### src/rtl/imem_arb.sv
// Two-master arbiter in front of a combinational instruction-memory read port.
// Define IMEM_ARB_RR_EN for round-robin with burst limiting; default is fixed priority (m0 first).
module imem_arb #(
  parameter int DEPTH     = 32,
  parameter int BURST_MAX = 4
) (
  input  logic        clk,
  input  logic        rst_n,
  input  logic        m0_req,
  input  logic [31:0] m0_addr,
  output logic        m0_gnt,
  output logic        m0_rvalid,
  output logic [31:0] m0_rdata,
  output logic        m0_err,
  input  logic        m1_req,
  input  logic [31:0] m1_addr,
  output logic        m1_gnt,
  output logic        m1_rvalid,
  output logic [31:0] m1_rdata,
  output logic        m1_err,
  output logic [31:0] imem_iaddr,
  input  logic [31:0] imem_idata
);

  localparam int          CW      = $clog2(BURST_MAX + 1);
  localparam logic [31:0] DEPTH_W = 32'(DEPTH);
  localparam logic [CW-1:0] BMAX_W = CW'(BURST_MAX);
  localparam logic [CW-1:0] ONE_W  = CW'(1);

  typedef enum logic [1:0] {
    IDLE = 2'd0,
    OWN0 = 2'd1,
    OWN1 = 2'd2
  } state_t;

  state_t        state_r, state_nxt_s;
  logic [CW-1:0] cnt_r, cnt_nxt_s;
  logic          last_r, last_nxt_s;   // 1: m1 was the last owner
  logic          sel0_s, sel1_s;
  logic          m0_gnt_s, m1_gnt_s;
  logic [31:0]   iaddr_s;
  logic          m0_rvalid_r, m1_rvalid_r, m0_err_r, m1_err_r;
  logic [31:0]   m0_rdata_r, m1_rdata_r;

  function automatic logic addr_illegal(input logic [31:0] addr);
    addr_illegal = (addr[1:0] != 2'b00) || ({2'b00, addr[31:2]} >= DEPTH_W);
  endfunction

  // State, burst counter and last-owner registers
  always_ff @(posedge clk or negedge rst_n) begin
    if (!rst_n) begin
      state_r <= IDLE;
      cnt_r   <= {CW{1'b0}};
      last_r  <= 1'b1;
    end else begin
      state_r <= state_nxt_s;
      cnt_r   <= cnt_nxt_s;
      last_r  <= last_nxt_s;
    end
  end

  // Arbitration decision and next-state computation; no grant while held in reset
  always_comb begin
    sel0_s = 1'b0;
    sel1_s = 1'b0;
    if (!rst_n) begin
      sel0_s = 1'b0;
      sel1_s = 1'b0;
    end else begin
`ifdef IMEM_ARB_RR_EN
      case (state_r)
        IDLE: begin
          if (m0_req && m1_req) begin
            sel0_s = last_r;
            sel1_s = ~last_r;
          end else begin
            sel0_s = m0_req;
            sel1_s = m1_req;
          end
        end
        OWN0: begin
          if (m0_req) begin
            sel1_s = m1_req && (cnt_r == BMAX_W);
            sel0_s = ~sel1_s;
          end else begin
            sel1_s = m1_req;
          end
        end
        OWN1: begin
          if (m1_req) begin
            sel0_s = m0_req && (cnt_r == BMAX_W);
            sel1_s = ~sel0_s;
          end else begin
            sel0_s = m0_req;
          end
        end
        default: begin
          sel0_s = 1'b0;
          sel1_s = 1'b0;
        end
      endcase
`else
      sel0_s = m0_req;
      sel1_s = m1_req & ~m0_req;
`endif
    end

    if (sel0_s) begin
      state_nxt_s = OWN0;
      last_nxt_s  = 1'b0;
    end else if (sel1_s) begin
      state_nxt_s = OWN1;
      last_nxt_s  = 1'b1;
    end else begin
      state_nxt_s = IDLE;
      last_nxt_s  = last_r;
    end

`ifdef IMEM_ARB_RR_EN
    // A grant that keeps the same owner extends the burst; any switch restarts it at one
    if ((sel0_s && state_r == OWN0) || (sel1_s && state_r == OWN1)) begin
      cnt_nxt_s = (cnt_r == BMAX_W) ? cnt_r : cnt_r + ONE_W;
    end else if (sel0_s || sel1_s) begin
      cnt_nxt_s = ONE_W;
    end else begin
      cnt_nxt_s = {CW{1'b0}};
    end
`else
    cnt_nxt_s = cnt_r;
`endif
  end

  // Grant and memory-address outputs
  always_comb begin
    m0_gnt_s = sel0_s;
    m1_gnt_s = sel1_s;
    if (sel0_s) begin
      iaddr_s = m0_addr;
    end else if (sel1_s) begin
      iaddr_s = m1_addr;
    end else begin
      iaddr_s = 32'h0000_0000;
    end
  end

  // Response registers: one-cycle strobe, data held between responses
  always_ff @(posedge clk or negedge rst_n) begin
    if (!rst_n) begin
      m0_rvalid_r <= 1'b0;
      m0_err_r    <= 1'b0;
      m0_rdata_r  <= 32'h0000_0000;
      m1_rvalid_r <= 1'b0;
      m1_err_r    <= 1'b0;
      m1_rdata_r  <= 32'h0000_0000;
    end else begin
      m0_rvalid_r <= m0_gnt_s;
      m0_err_r    <= m0_gnt_s & addr_illegal(m0_addr);
      m1_rvalid_r <= m1_gnt_s;
      m1_err_r    <= m1_gnt_s & addr_illegal(m1_addr);
      if (m0_gnt_s) begin
        m0_rdata_r <= addr_illegal(m0_addr) ? 32'h0000_0000 : imem_idata;
      end else begin
        m0_rdata_r <= m0_rdata_r;
      end
      if (m1_gnt_s) begin
        m1_rdata_r <= addr_illegal(m1_addr) ? 32'h0000_0000 : imem_idata;
      end else begin
        m1_rdata_r <= m1_rdata_r;
      end
    end
  end

  assign m0_gnt     = m0_gnt_s;
  assign m1_gnt     = m1_gnt_s;
  assign imem_iaddr = iaddr_s;
  assign m0_rvalid  = m0_rvalid_r;
  assign m0_err     = m0_err_r;
  assign m0_rdata   = m0_rdata_r;
  assign m1_rvalid  = m1_rvalid_r;
  assign m1_err     = m1_err_r;
  assign m1_rdata   = m1_rdata_r;

endmodule

### config.mk
export PLATFORM = asap7
export DESIGN_NAME = imem_arb
export DESIGN_NICKNAME = d
export VERILOG_FILES = /design/src/rtl/imem_arb.sv
export SDC_FILE = /design/constraint.sdc
export NUM_CORES = 1
export LEC_CHECK = 0
export ABC_CLOCK_PERIOD_IN_PS = 180
export BUFFER_PORTS_ARGS = -buffer_cell BUFx2_ASAP7_75t_R
export CAP_MARGIN = 20
export CORE_MARGIN = 1
export CORE_UTILIZATION = 36
export CORNER = TC
export CTS_BUF_LIST = BUFx16f_ASAP7_75t_R
export CTS_CLUSTER_DIAMETER = 8
export DETAILED_ROUTE_END_ITERATION = 8
export GPL_TIMING_DRIVEN = 0
export PLACE_DENSITY_LB_ADDON = 0.08
export SYNTH_ARGS = -nofsm -noshare
export SYNTH_HDL_FRONTEND = slang
export SYNTH_SLANG_ARGS = --single-unit
export TNS_END_PERCENT = 50
### constraint.sdc
# times in ps, capacitances in fF
create_clock -name clk -period 180 [get_ports clk]
set_input_delay 9 -clock clk [delete_from_list [all_inputs] [get_ports clk]]
set_output_delay 9 -clock clk [all_outputs]
set_load 3 [all_outputs]
==> results of run 1 <==
metal layers:
metal / share of wire / vias to the layer above
M3: 0.45 / 411
M5: 0.049 / 0
M7: 0 / -
M4: 0.14 / 98
M1: - / 1921
M2: 0.36 / 2767
M6: 0 / 0
cell families after synthesis:
group,after synthesis,share of synthesized area
other,1,0.0007974
DFF,68,0.4700
AOI/OAI and AO/OA,97,0.2743
buffers and inverters,106,0.1085
and+or+nand+nor,86,0.1465
synth_stat cells:
| library cell | count | area, um^2 |
|---|---|---|
| TIEHIx1 | 1 | 0.04374 |
| DFFASRHQNx1 | 68 | 25.78 |
| NAND2x1 | 1 | 0.08748 |
| BUFx6f | 3 | 0.4374 |
| OR4x1 | 8 | 0.8165 |
| AND3x1 | 33 | 2.887 |
| NOR2x1 | 35 | 3.062 |
| AOI21x1 | 1 | 0.1166 |
| NOR3x2 | 1 | 0.2916 |
| BUFx2 | 27 | 1.968 |
| AO31x2 | 32 | 7.465 |
| AND2x2 | 1 | 0.08748 |
| AO32x1 | 64 | 7.465 |
| BUFx3 | 5 | 0.4374 |
| NOR3x1 | 1 | 0.1604 |
| OR3x1 | 2 | 0.1750 |
| INVx1 | 71 | 3.106 |
| OR5x1 | 4 | 0.4666 |
power groups by stage:
| stage | Sequential, mW | Combinational [mW] | Clock, mW |
|---|---|---|---|
| 6_report | 0.248 | 0.195 | 0.569 |
| 3_3_place_gp | 0.253 | 0.151 | 0 |
| 3_5_place_dp | 0.253 | 0.157 | 0 |
| 2_1_floorplan | 0.252 | 0.0684 | 0 |
| 5_1_grt | 0.248 | 0.203 | 0.592 |
| 4_1_cts | 0.248 | 0.193 | 0.575 |
layout make-up:
class	instances	share of cell area
repair buffers	271	0.2442
clock inverters	7	0.006087
tie cells	68	0.03449
multi-input cells	183	0.2690
inverters	71	0.03635
well taps	90	0.03044
clock buffers	9	0.03348
flip-flops and latches	68	0.2990
plain buffers	35	0.04701
sequential cells by signal (all words and copies together) (netlist names):
register and flops:
m0_err 1, m0_rdata 32, m0_rvalid 1, m1_err 1, m1_rdata 32, m1_rvalid 1
per-stage QoR:
stage	hold WS [ps]	utilization	std cells	power [mW]	setup slack (ps)
5_1_grt	0.6902	0.5764	802	1.043	0.6052
3_3_place_gp	33.58	0.5018	716	0.4034	-225.5
2_1_floorplan	-12.16	-	425	0.3208	-11.91
4_1_cts	0.06621	0.5746	797	1.016	1.635
6_report	1.110	0.5764	802	1.012	1.517
3_5_place_dp	13.29	0.5074	719	0.4096	-96.87
how the worst max path moves through the flow:
| stage | to | slack, ps | depth (start not counted) | start |
|---|---|---|---|---|
| after floorplan | m1_rdata[10] | -12 | 5 | m1_addr[0] |
| after global placement | m0_rdata[17] | -226 | 6 | rst_n |
| after detailed placement | m1_rdata[17] | -97 | 7 | rst_n |
| after CTS | imem_iaddr[0] | 2 | 7 | m0_req |
| after global routing | imem_iaddr[29] | 0.6 | 6 | rst_n |
| final | m0_rdata[14] | 2 | 6 | m0_addr[14] |
worst register-to-register path, stage delays in order (launching register included):
cell and delay [ps]:
DFFASRHQNx1 64, NOR2x1 17, AO31x2 27
repair_timing:
action                                 in CTS  in global routing
setup buffers                              10                  0
hold buffers                               50                  6
cloned                                      2                  0
gates resized for setup                    59                  5
pin swaps                                   3                  4
endpoints found under the hold margin      44                 13
setup endpoints to repair                  96                 41
==> reports/summary.txt, run 1 <==
status: finished, final reports clean
area occupied by multi-input gates: 23.20 um^2
CP Class: input pin to flip-flop
# setup viols final: 0
total internal power: 697.2 uW
final instance area: 86.23 um^2
Mapped Cells: 358
Sw Ratio: 0.3108
Crit-path slowest cell: OR5x1
NetSw: 314.5 uW
clock share of power: 0.563
WL final: 1680 um
Netlist Area Pre-Place: 54.85 um^2
sequential standard cell area: 25.78 um^2
DP HPWL: 1263 um
chip height: 14.34 um
Worst Path Buf+Inv: 2
drt first-iter violations: 112
unrepaired setup endpoints after global routing: false
commonest non-fill, non-tap cells in the layout: BUFx2 (251), INVx1 (69), DFFASRHQNx1 (68), TIEHIx1 (68), AO32x1 (64)
Clock Pin Slew Worst Setup and Hold Paths: 11 ps
# Max-Cap Violations: 0
Clock Skews: 0 ps
final hold violation count: 0
routed wl M4: 236 um
Tcrit/Tclk final: 0.9916
Worst VDD drop: 0.007360 V
first-pass GRT wire length: 2565 um
Via Count: 5197
Final ANT Viol Nets: 0
largest net degree at the start of global routing: 28
clock sinks: 68
Leak: 71.91 nW
combinational power share: 0.192
max incr delay on CP: 49 ps
Avg Cell Area, Syn: 0.1532 um^2
Synth cell types: 18
Post-Route Setup TNS: 0 ps
Top Ports: 202
M3 usage: 0.1825
port buffer count: 201
WHS Endpoint: m1_rdata[16]
GRT Residual Overflow: 0
nets: 807
Slew Limit Headroom: 0.8083
Top delay family on crit path: simple AND/OR/NAND/NOR gates
H-tree levels: 3
die area: 205.7 um^2
M2 GRT Util: 0.2048
min cycle time layout: 178.5 ps
hold path start: imem_idata[16]
DRT M2 WL: 606 um
critical-path maximum fanout: 10
Die Width: 14.34 um
CP Cell Sequence: BUFx2, OR4x1, OR5x1, NOR2x2, BUFx4f, AO32x1
worst slew pin tran: 61.35 ps
Wirelength per Cell: 2.095 um
register area share after synthesis: 0.4700
Crit path arrival time: 203 ps
Clock Path Buffers: 2
startpoint types: input pin
Crit. End Element: flip-flop
Top Usage Layer GRT: M2
vias in the first global route: 5117
R2R Path Start: m1_rdata[19]
max-slew violations: 0
core footprint: 149.6 um^2
clock buffer count from CTS: 9
reg2reg path depth: 2
fmax: 5.603 GHz
Cell Area, Placed: 75.90 um^2
yosys warns: 1
DR DRC count: 0
CTS tree: built
R2R Setup Slk: 55 ps
n_diodes: 0
layout cell share with drive strength beyond 1: 0.5056
Area Overhead vs Synth: 57.20%
power per cell area: 11730 nW/um^2
FF+latch count, synth: 68
fillcell total: 860
Total GRT Usage: 0.09801
Worst-Skew Late Latency: 46 ps
M4 Track Usage GR: 0.06014
most common cell after layout, fill and taps aside: BUFx2
Min-Delay Path Class: input pin to flip-flop
row cnt: 45
vias per cell: 6.480
Worst Hold Depth: 3
Initial DRT Pass Iterations: 4
Root Driver: BUFx16f
Worst Path Required: 205 ps
M3 wire length: 753 um
Sequential Power Share: 0.245
Initial Utilization: 0.3667
GP Congestion: 0.5942
end of the worst register-to-register path: m1_rdata[19]
(Power assumes the default switching activity.)
==> run 2: changes to the inputs <==
--- a/config.mk
+++ b/config.mk
@@ -14,7 +14,6 @@
 export CTS_BUF_LIST = BUFx16f_ASAP7_75t_R
 export CTS_CLUSTER_DIAMETER = 8
 export DETAILED_ROUTE_END_ITERATION = 8
-export GPL_TIMING_DRIVEN = 0
 export PLACE_DENSITY_LB_ADDON = 0.08
 export SYNTH_ARGS = -nofsm -noshare
 export SYNTH_HDL_FRONTEND = slang
==> run 2 against run 1 <==
  * Combinational power is 11% lower
  * Core utilization down 2.6 points
  * Sequential power barely moved
  * Via count decreased by 3.5%
  * Highest routed layer unchanged
  * Critical path depth stayed put
==> reports/summary.txt, run 2 (synthesis gave the netlist of run 1 again) <==
status: finished, final reports clean
hold path start: imem_idata[15]
min cycle time layout: 179.6 ps
Worst Path Buf+Inv: 4
Slew Limit Headroom: 0.3119
Worst VDD drop: 0.004066 V
commonest non-fill, non-tap cells in the layout: BUFx2 (247), INVx1 (73), DFFASRHQNx1 (68), TIEHIx1 (68), AO32x1 (64)
clock sinks: 68
max incr delay on CP: 35 ps
Final Worst Setup Slack: 0.3686 ps
n_diodes: 0
CP Depth: 6
Crit-path slowest cell: AND3x2
vias in the first global route: 5038
Root Driver: BUFx16f
clock share of power: 0.560
row cnt: 45
Worst Hold Depth: 3
fmax: 5.567 GHz
final hold violation count: 0
port buffer count: 201
CP Cell Sequence: BUFx2, INVx1, AND3x2, BUFx12f, AO32x1, BUFx2
routed wl M4: 227 um
Sw Ratio: 0.2985
layout cell share with drive strength beyond 1: 0.4750
unrepaired setup endpoints after global routing: false
Fin Hold WS: 0.9673 ps
Wirelength per Cell: 2.101 um
Total GRT Usage: 0.09637
reg2reg path depth: 2
Initial DRT Pass Iterations: 4
Via Count: 5014
max-slew violations: 0
first-pass GRT wire length: 2520 um
pre-CTS WS: -38.25 ps
Final ANT Viol Nets: 0
# Max-Cap Violations: 0
chip height: 14.34 um
# setup viols final: 0
DRT M2 WL: 563 um
sequential standard cell area: 25.78 um^2
CTS tree: built
power per cell area: 11680 nW/um^2
GP Congestion: 0.5907
Leak: 65.36 nW
CP most frequent cell: BUFx2
DR DRC count: 0
Sequential Power Share: 0.258
Worst-Skew Late Latency: 46 ps
Tcrit/Tclk final: 0.9980
total internal power: 673.9 uW
Clock Skews: 0 ps
Worst Path Required: 171 ps
drt first-iter violations: 114
GRT Residual Overflow: 0
H-tree levels: 3
Die Width: 14.34 um
combinational power share: 0.182
critical-path maximum fanout: 35
die area: 205.7 um^2
Top delay family on crit path: buffers and inverters
Top Ports: 202
Min-Delay Path Class: input pin to flip-flop
fillcell total: 788
Area Overhead vs Synth: 50.03%
M3 wire length: 748 um
Final Non-Filler Cells: 770
Cell Area, Placed: 75.61 um^2
WL final: 1618 um
Initial Utilization: 0.3667
area occupied by multi-input gates: 23.09 um^2
NetSw: 286.8 uW
startpoint types: input pin
end of the worst register-to-register path: m1_rdata[6]
Clock Path Buffers: 2
vias per cell: 6.512
R2R Path Start: m1_rdata[6]
Clock Pin Slew Worst Setup and Hold Paths: 10 ps
WHS Endpoint: m1_rdata[15]
CP Class: input pin to output pin
final instance area: 82.29 um^2
core footprint: 149.6 um^2
most common cell after layout, fill and taps aside: BUFx2
Crit path arrival time: 171 ps
Placed Instances: 709
DP HPWL: 1208 um
largest net degree at the start of global routing: 69
Post-CTS Repair Setup Buffers: 0
worst slew pin tran: 220.2 ps
Crit. End Element: output pin
R2R Setup Slk: 55 ps
nets: 777
clock buffer count from CTS: 9
## run 2: cell count changes in the layout (fill, tap and decap cells not counted), sizes merged
cell and change:
BUF -30, INV -2
## run 2: layout make-up
cell class | count | share of cell area
tie cells | 68 | 0.03614
clock buffers | 9 | 0.03508
repair buffers | 276 | 0.2617
inverters | 71 | 0.03774
well taps | 90 | 0.03189
multi-input cells | 183 | 0.2807
flip-flops and latches | 68 | 0.3133
clock inverters | 5 | 0.003544
## run 2: metal layers
layer  part of all wire  track usage
M7                    0            0
M6                    0            0
M5                0.049      0.03927
M4                 0.14      0.05824
M3                 0.46       0.1881
M2                 0.35       0.1889
## run 2: how the worst max path moves through the flow
stage                endpoint  slack (ps)        start
3_3_place_gp     m1_rdata[11]         -36   m1_addr[0]
3_5_place_dp     m0_rdata[25]         -38  m0_addr[14]
2_1_floorplan    m1_rdata[10]         -12   m1_addr[0]
6_report       imem_iaddr[13]         0.4       m0_req
4_1_cts        imem_iaddr[28]           2       m0_req
5_1_grt        imem_iaddr[17]           1       m0_req
## run 2: stage by stage
stage                       util  power, mW  setup TNS, ps
after floorplan                -     0.3208         -493.2
after global placement    0.5055     0.4087          -2073
after detailed placement  0.5055     0.4092          -2193
after CTS                 0.5486     0.9655              0
after global routing      0.5501     0.9925              0
final                     0.5501     0.9608              0
## run 2: worst min-delay path, cell delays in order
cell,delay (ps)
BUFx2,15
BUFx2,19
AO31x2,18
## run 2: power groups by stage
| stage | Combinational (mW) | Clock, mW | Sequential [mW] |
|---|---|---|---|
| 2_1_floorplan | 0.0684 | 0 | 0.252 |
| 3_3_place_gp | 0.156 | 0 | 0.253 |
| 3_5_place_dp | 0.157 | 0 | 0.253 |
| 4_1_cts | 0.173 | 0.544 | 0.248 |
| 5_1_grt | 0.183 | 0.562 | 0.248 |
| 6_report | 0.174 | 0.538 | 0.248 |
## run 2: timing repair
action                     4_1_cts  5_1_grt
hold endpoints to repair        32        2
setup endpoints to repair        0       25
hold buffers                    45        2
gates resized for setup          0        2
==> run 3: changes to the inputs <==
--- a/config.mk
+++ b/config.mk
@@ -5,7 +5,7 @@
 export SDC_FILE = /design/constraint.sdc
 export NUM_CORES = 1
 export LEC_CHECK = 0
-export ABC_CLOCK_PERIOD_IN_PS = 180
+export ABC_CLOCK_PERIOD_IN_PS = 160
 export BUFFER_PORTS_ARGS = -buffer_cell BUFx2_ASAP7_75t_R
 export CAP_MARGIN = 20
 export CORE_MARGIN = 1
==> constraint.sdc (replaced) <==
# times in ps, capacitances in fF
create_clock -name clk -period 160 [get_ports clk]
set_input_delay 8 -clock clk [delete_from_list [all_inputs] [get_ports clk]]
set_output_delay 8 -clock clk [all_outputs]
set_load 3 [all_outputs]
==> run 3 against run 2 <==
  * The flow now finishes with violations (negative setup slack)
  * Core utilization grew 1.8 points
  * Global-route usage shrank 0.12 points
  * Critical endpoint is now m1_rdata[12]
  * Combinational power grew 21%
  * Setup slack lost 10 ps
  * Clock skew is the same
  * Die area is the same
  * Cell area grew 3.3%
==> reports/summary.txt, run 3 (synthesis gave the netlist of run 1 again) <==
status: finished with violations
failing checks: negative setup slack
Crit-path slowest cell: OR5x1
min cycle time layout: 170.0 ps
combinational power share: 0.192
CP Cell Sequence: BUFx12f, OR4x1, OR5x1, NOR3x2, BUFx12f, AO31x2
die area: 205.7 um^2
DRT M2 WL: 598 um
clock sinks: 68
commonest non-fill, non-tap cells in the layout: BUFx2 (198), INVx1 (72), DFFASRHQNx1 (68), TIEHIx1 (68), BUFx3 (65)
n_diodes: 0
CP most frequent cell: BUFx12f
WHS Endpoint: m1_rdata[15]
port buffer count: 201
Initial Utilization: 0.3667
M3 wire length: 731 um
DP HPWL: 1186 um
startpoint types: input pin
final instance area: 84.99 um^2
Clock Path Buffers: 2
Worst VDD drop: 0.005057 V
vias per cell: 6.459
Via Count: 5038
Crit path arrival time: 195 ps
unrepaired setup endpoints after global routing: true
largest net degree at the start of global routing: 45
clock share of power: 0.553
Cell Area, Placed: 74.65 um^2
most common cell after layout, fill and taps aside: BUFx2
Top Ports: 202
reg2reg path depth: 3
hold path start: imem_idata[15]
Top delay family on crit path: simple AND/OR/NAND/NOR gates
WL final: 1657 um
Final Worst Setup Slack: -10.05 ps
Sequential Power Share: 0.254
CP Class: input pin to flip-flop
DR DRC count: 0
end of the worst register-to-register path: m1_rdata[16]
GP Congestion: 0.5803
total internal power: 770.0 uW
Initial DRT Pass Iterations: 4
Final ANT Viol Nets: 0
Area Overhead vs Synth: 54.94%
Total GRT Usage: 0.09521
sequential standard cell area: 25.78 um^2
Post-Route Setup TNS: -137.8 ps
R2R Setup Slk: 21 ps
Fin Hold WS: 1.236 ps
Die Width: 14.34 um
NetSw: 328.2 uW
max incr delay on CP: 49 ps
# Max-Cap Violations: 0
Wirelength per Cell: 2.124 um
fmax: 5.881 GHz
first-pass GRT wire length: 2483 um
vias in the first global route: 4967
final hold violation count: 0
max-slew violations: 0
CP Depth: 6
nets: 787
power per cell area: 12920 nW/um^2
Worst Hold Depth: 3
Worst-Skew Late Latency: 46 ps
Sw Ratio: 0.2989
core footprint: 149.6 um^2
Worst Path Required: 185 ps
Leak: 71.71 nW
CTS tree: built
worst slew pin tran: 153.8 ps
Crit. End Element: flip-flop
overall power: 1.098 mW
critical-path maximum fanout: 18
H-tree levels: 3
Root Driver: BUFx16f
routed wl M4: 237 um
Clock Skews: 0 ps
# setup viols final: 30
GRT Residual Overflow: 0
area occupied by multi-input gates: 23.20 um^2
row cnt: 45
chip height: 14.34 um
Clock Pin Slew Worst Setup and Hold Paths: 9 ps
Tcrit/Tclk final: 1.063
Slew Limit Headroom: 0.5193
Worst Path Buf+Inv: 2
clock buffer count from CTS: 9
Min-Delay Path Class: input pin to flip-flop
R2R Path Start: m1_rdata[16]
fillcell total: 815
layout cell share with drive strength beyond 1: 0.4841
drt first-iter violations: 129
-- run 3: worst max-delay path by stage --
stage | start | endpoint | slack [ps]
5_1_grt | m1_addr[0] | m1_rdata[20] | -7
3_5_place_dp | m0_addr[14] | m0_rdata[19] | -56
2_1_floorplan | m1_addr[0] | m1_rdata[10] | -31
6_report | m1_addr[0] | m1_rdata[12] | -10
4_1_cts | m0_addr[14] | m0_rdata[19] | -5
3_3_place_gp | m1_addr[0] | m1_rdata[13] | -55
-- run 3: through the flow --
stage                     utilization  setup WS [ps]  std cells
after CTS                      0.5530         -4.896        771
after detailed placement       0.4990         -55.87        702
final                          0.5681         -10.05        780
after global placement         0.4990         -54.80        702
after floorplan                     -         -30.91        425
after global routing           0.5681         -7.061        780
-- run 3: layer usage --
layer | track usage | up-vias | part of all wire
M1 | - | 1879 | -
M2 | 0.2028 | 2647 | 0.36
M3 | 0.1712 | 408 | 0.44
M4 | 0.05824 | 104 | 0.14
M5 | 0.03987 | 0 | 0.054
M6 | 0 | 0 | 0
M7 | 0 | - | 0
-- run 3: repair_timing --
| action | CTS | global route |
|---|---|---|
| endpoints found under the setup margin | 92 | 126 |
| setup buffers | 2 | 1 |
| endpoints found under the hold margin | 56 | 4 |
| cloned | 0 | 4 |
| hold buffers | 53 | 4 |
| resized for setup | 27 | 65 |
| pin swaps | 6 | 24 |
-- run 3: worst register-to-register path: cells and delay by family (launching register included) --
family,cells,stage delay (ps)
and+or+nand+nor,1,12
buffers and inverters,1,24
DFF,1,59
AOI/OAI and AO/OA,1,27
-- run 3: layout make-up --
cell class | instances | share of cell area
clock buffer | 9 | 0.03397
multi-input combinational | 183 | 0.2729
inverter | 71 | 0.03671
sequential | 68 | 0.3033
timing repair buffer | 286 | 0.2839
tie | 68 | 0.03500
clock inverter | 5 | 0.003260
tap | 90 | 0.03088
-- run 3: power by group through the flow --
| stage | registers (mW) | clock network, mW | logic [mW] |
|---|---|---|---|
| 2_1_floorplan | 0.284 | 0 | 0.0769 |
| 3_3_place_gp | 0.284 | 0 | 0.170 |
| 3_5_place_dp | 0.284 | 0 | 0.170 |
| 4_1_cts | 0.279 | 0.615 | 0.198 |
| 5_1_grt | 0.279 | 0.631 | 0.221 |
| 6_report | 0.279 | 0.608 | 0.211 |
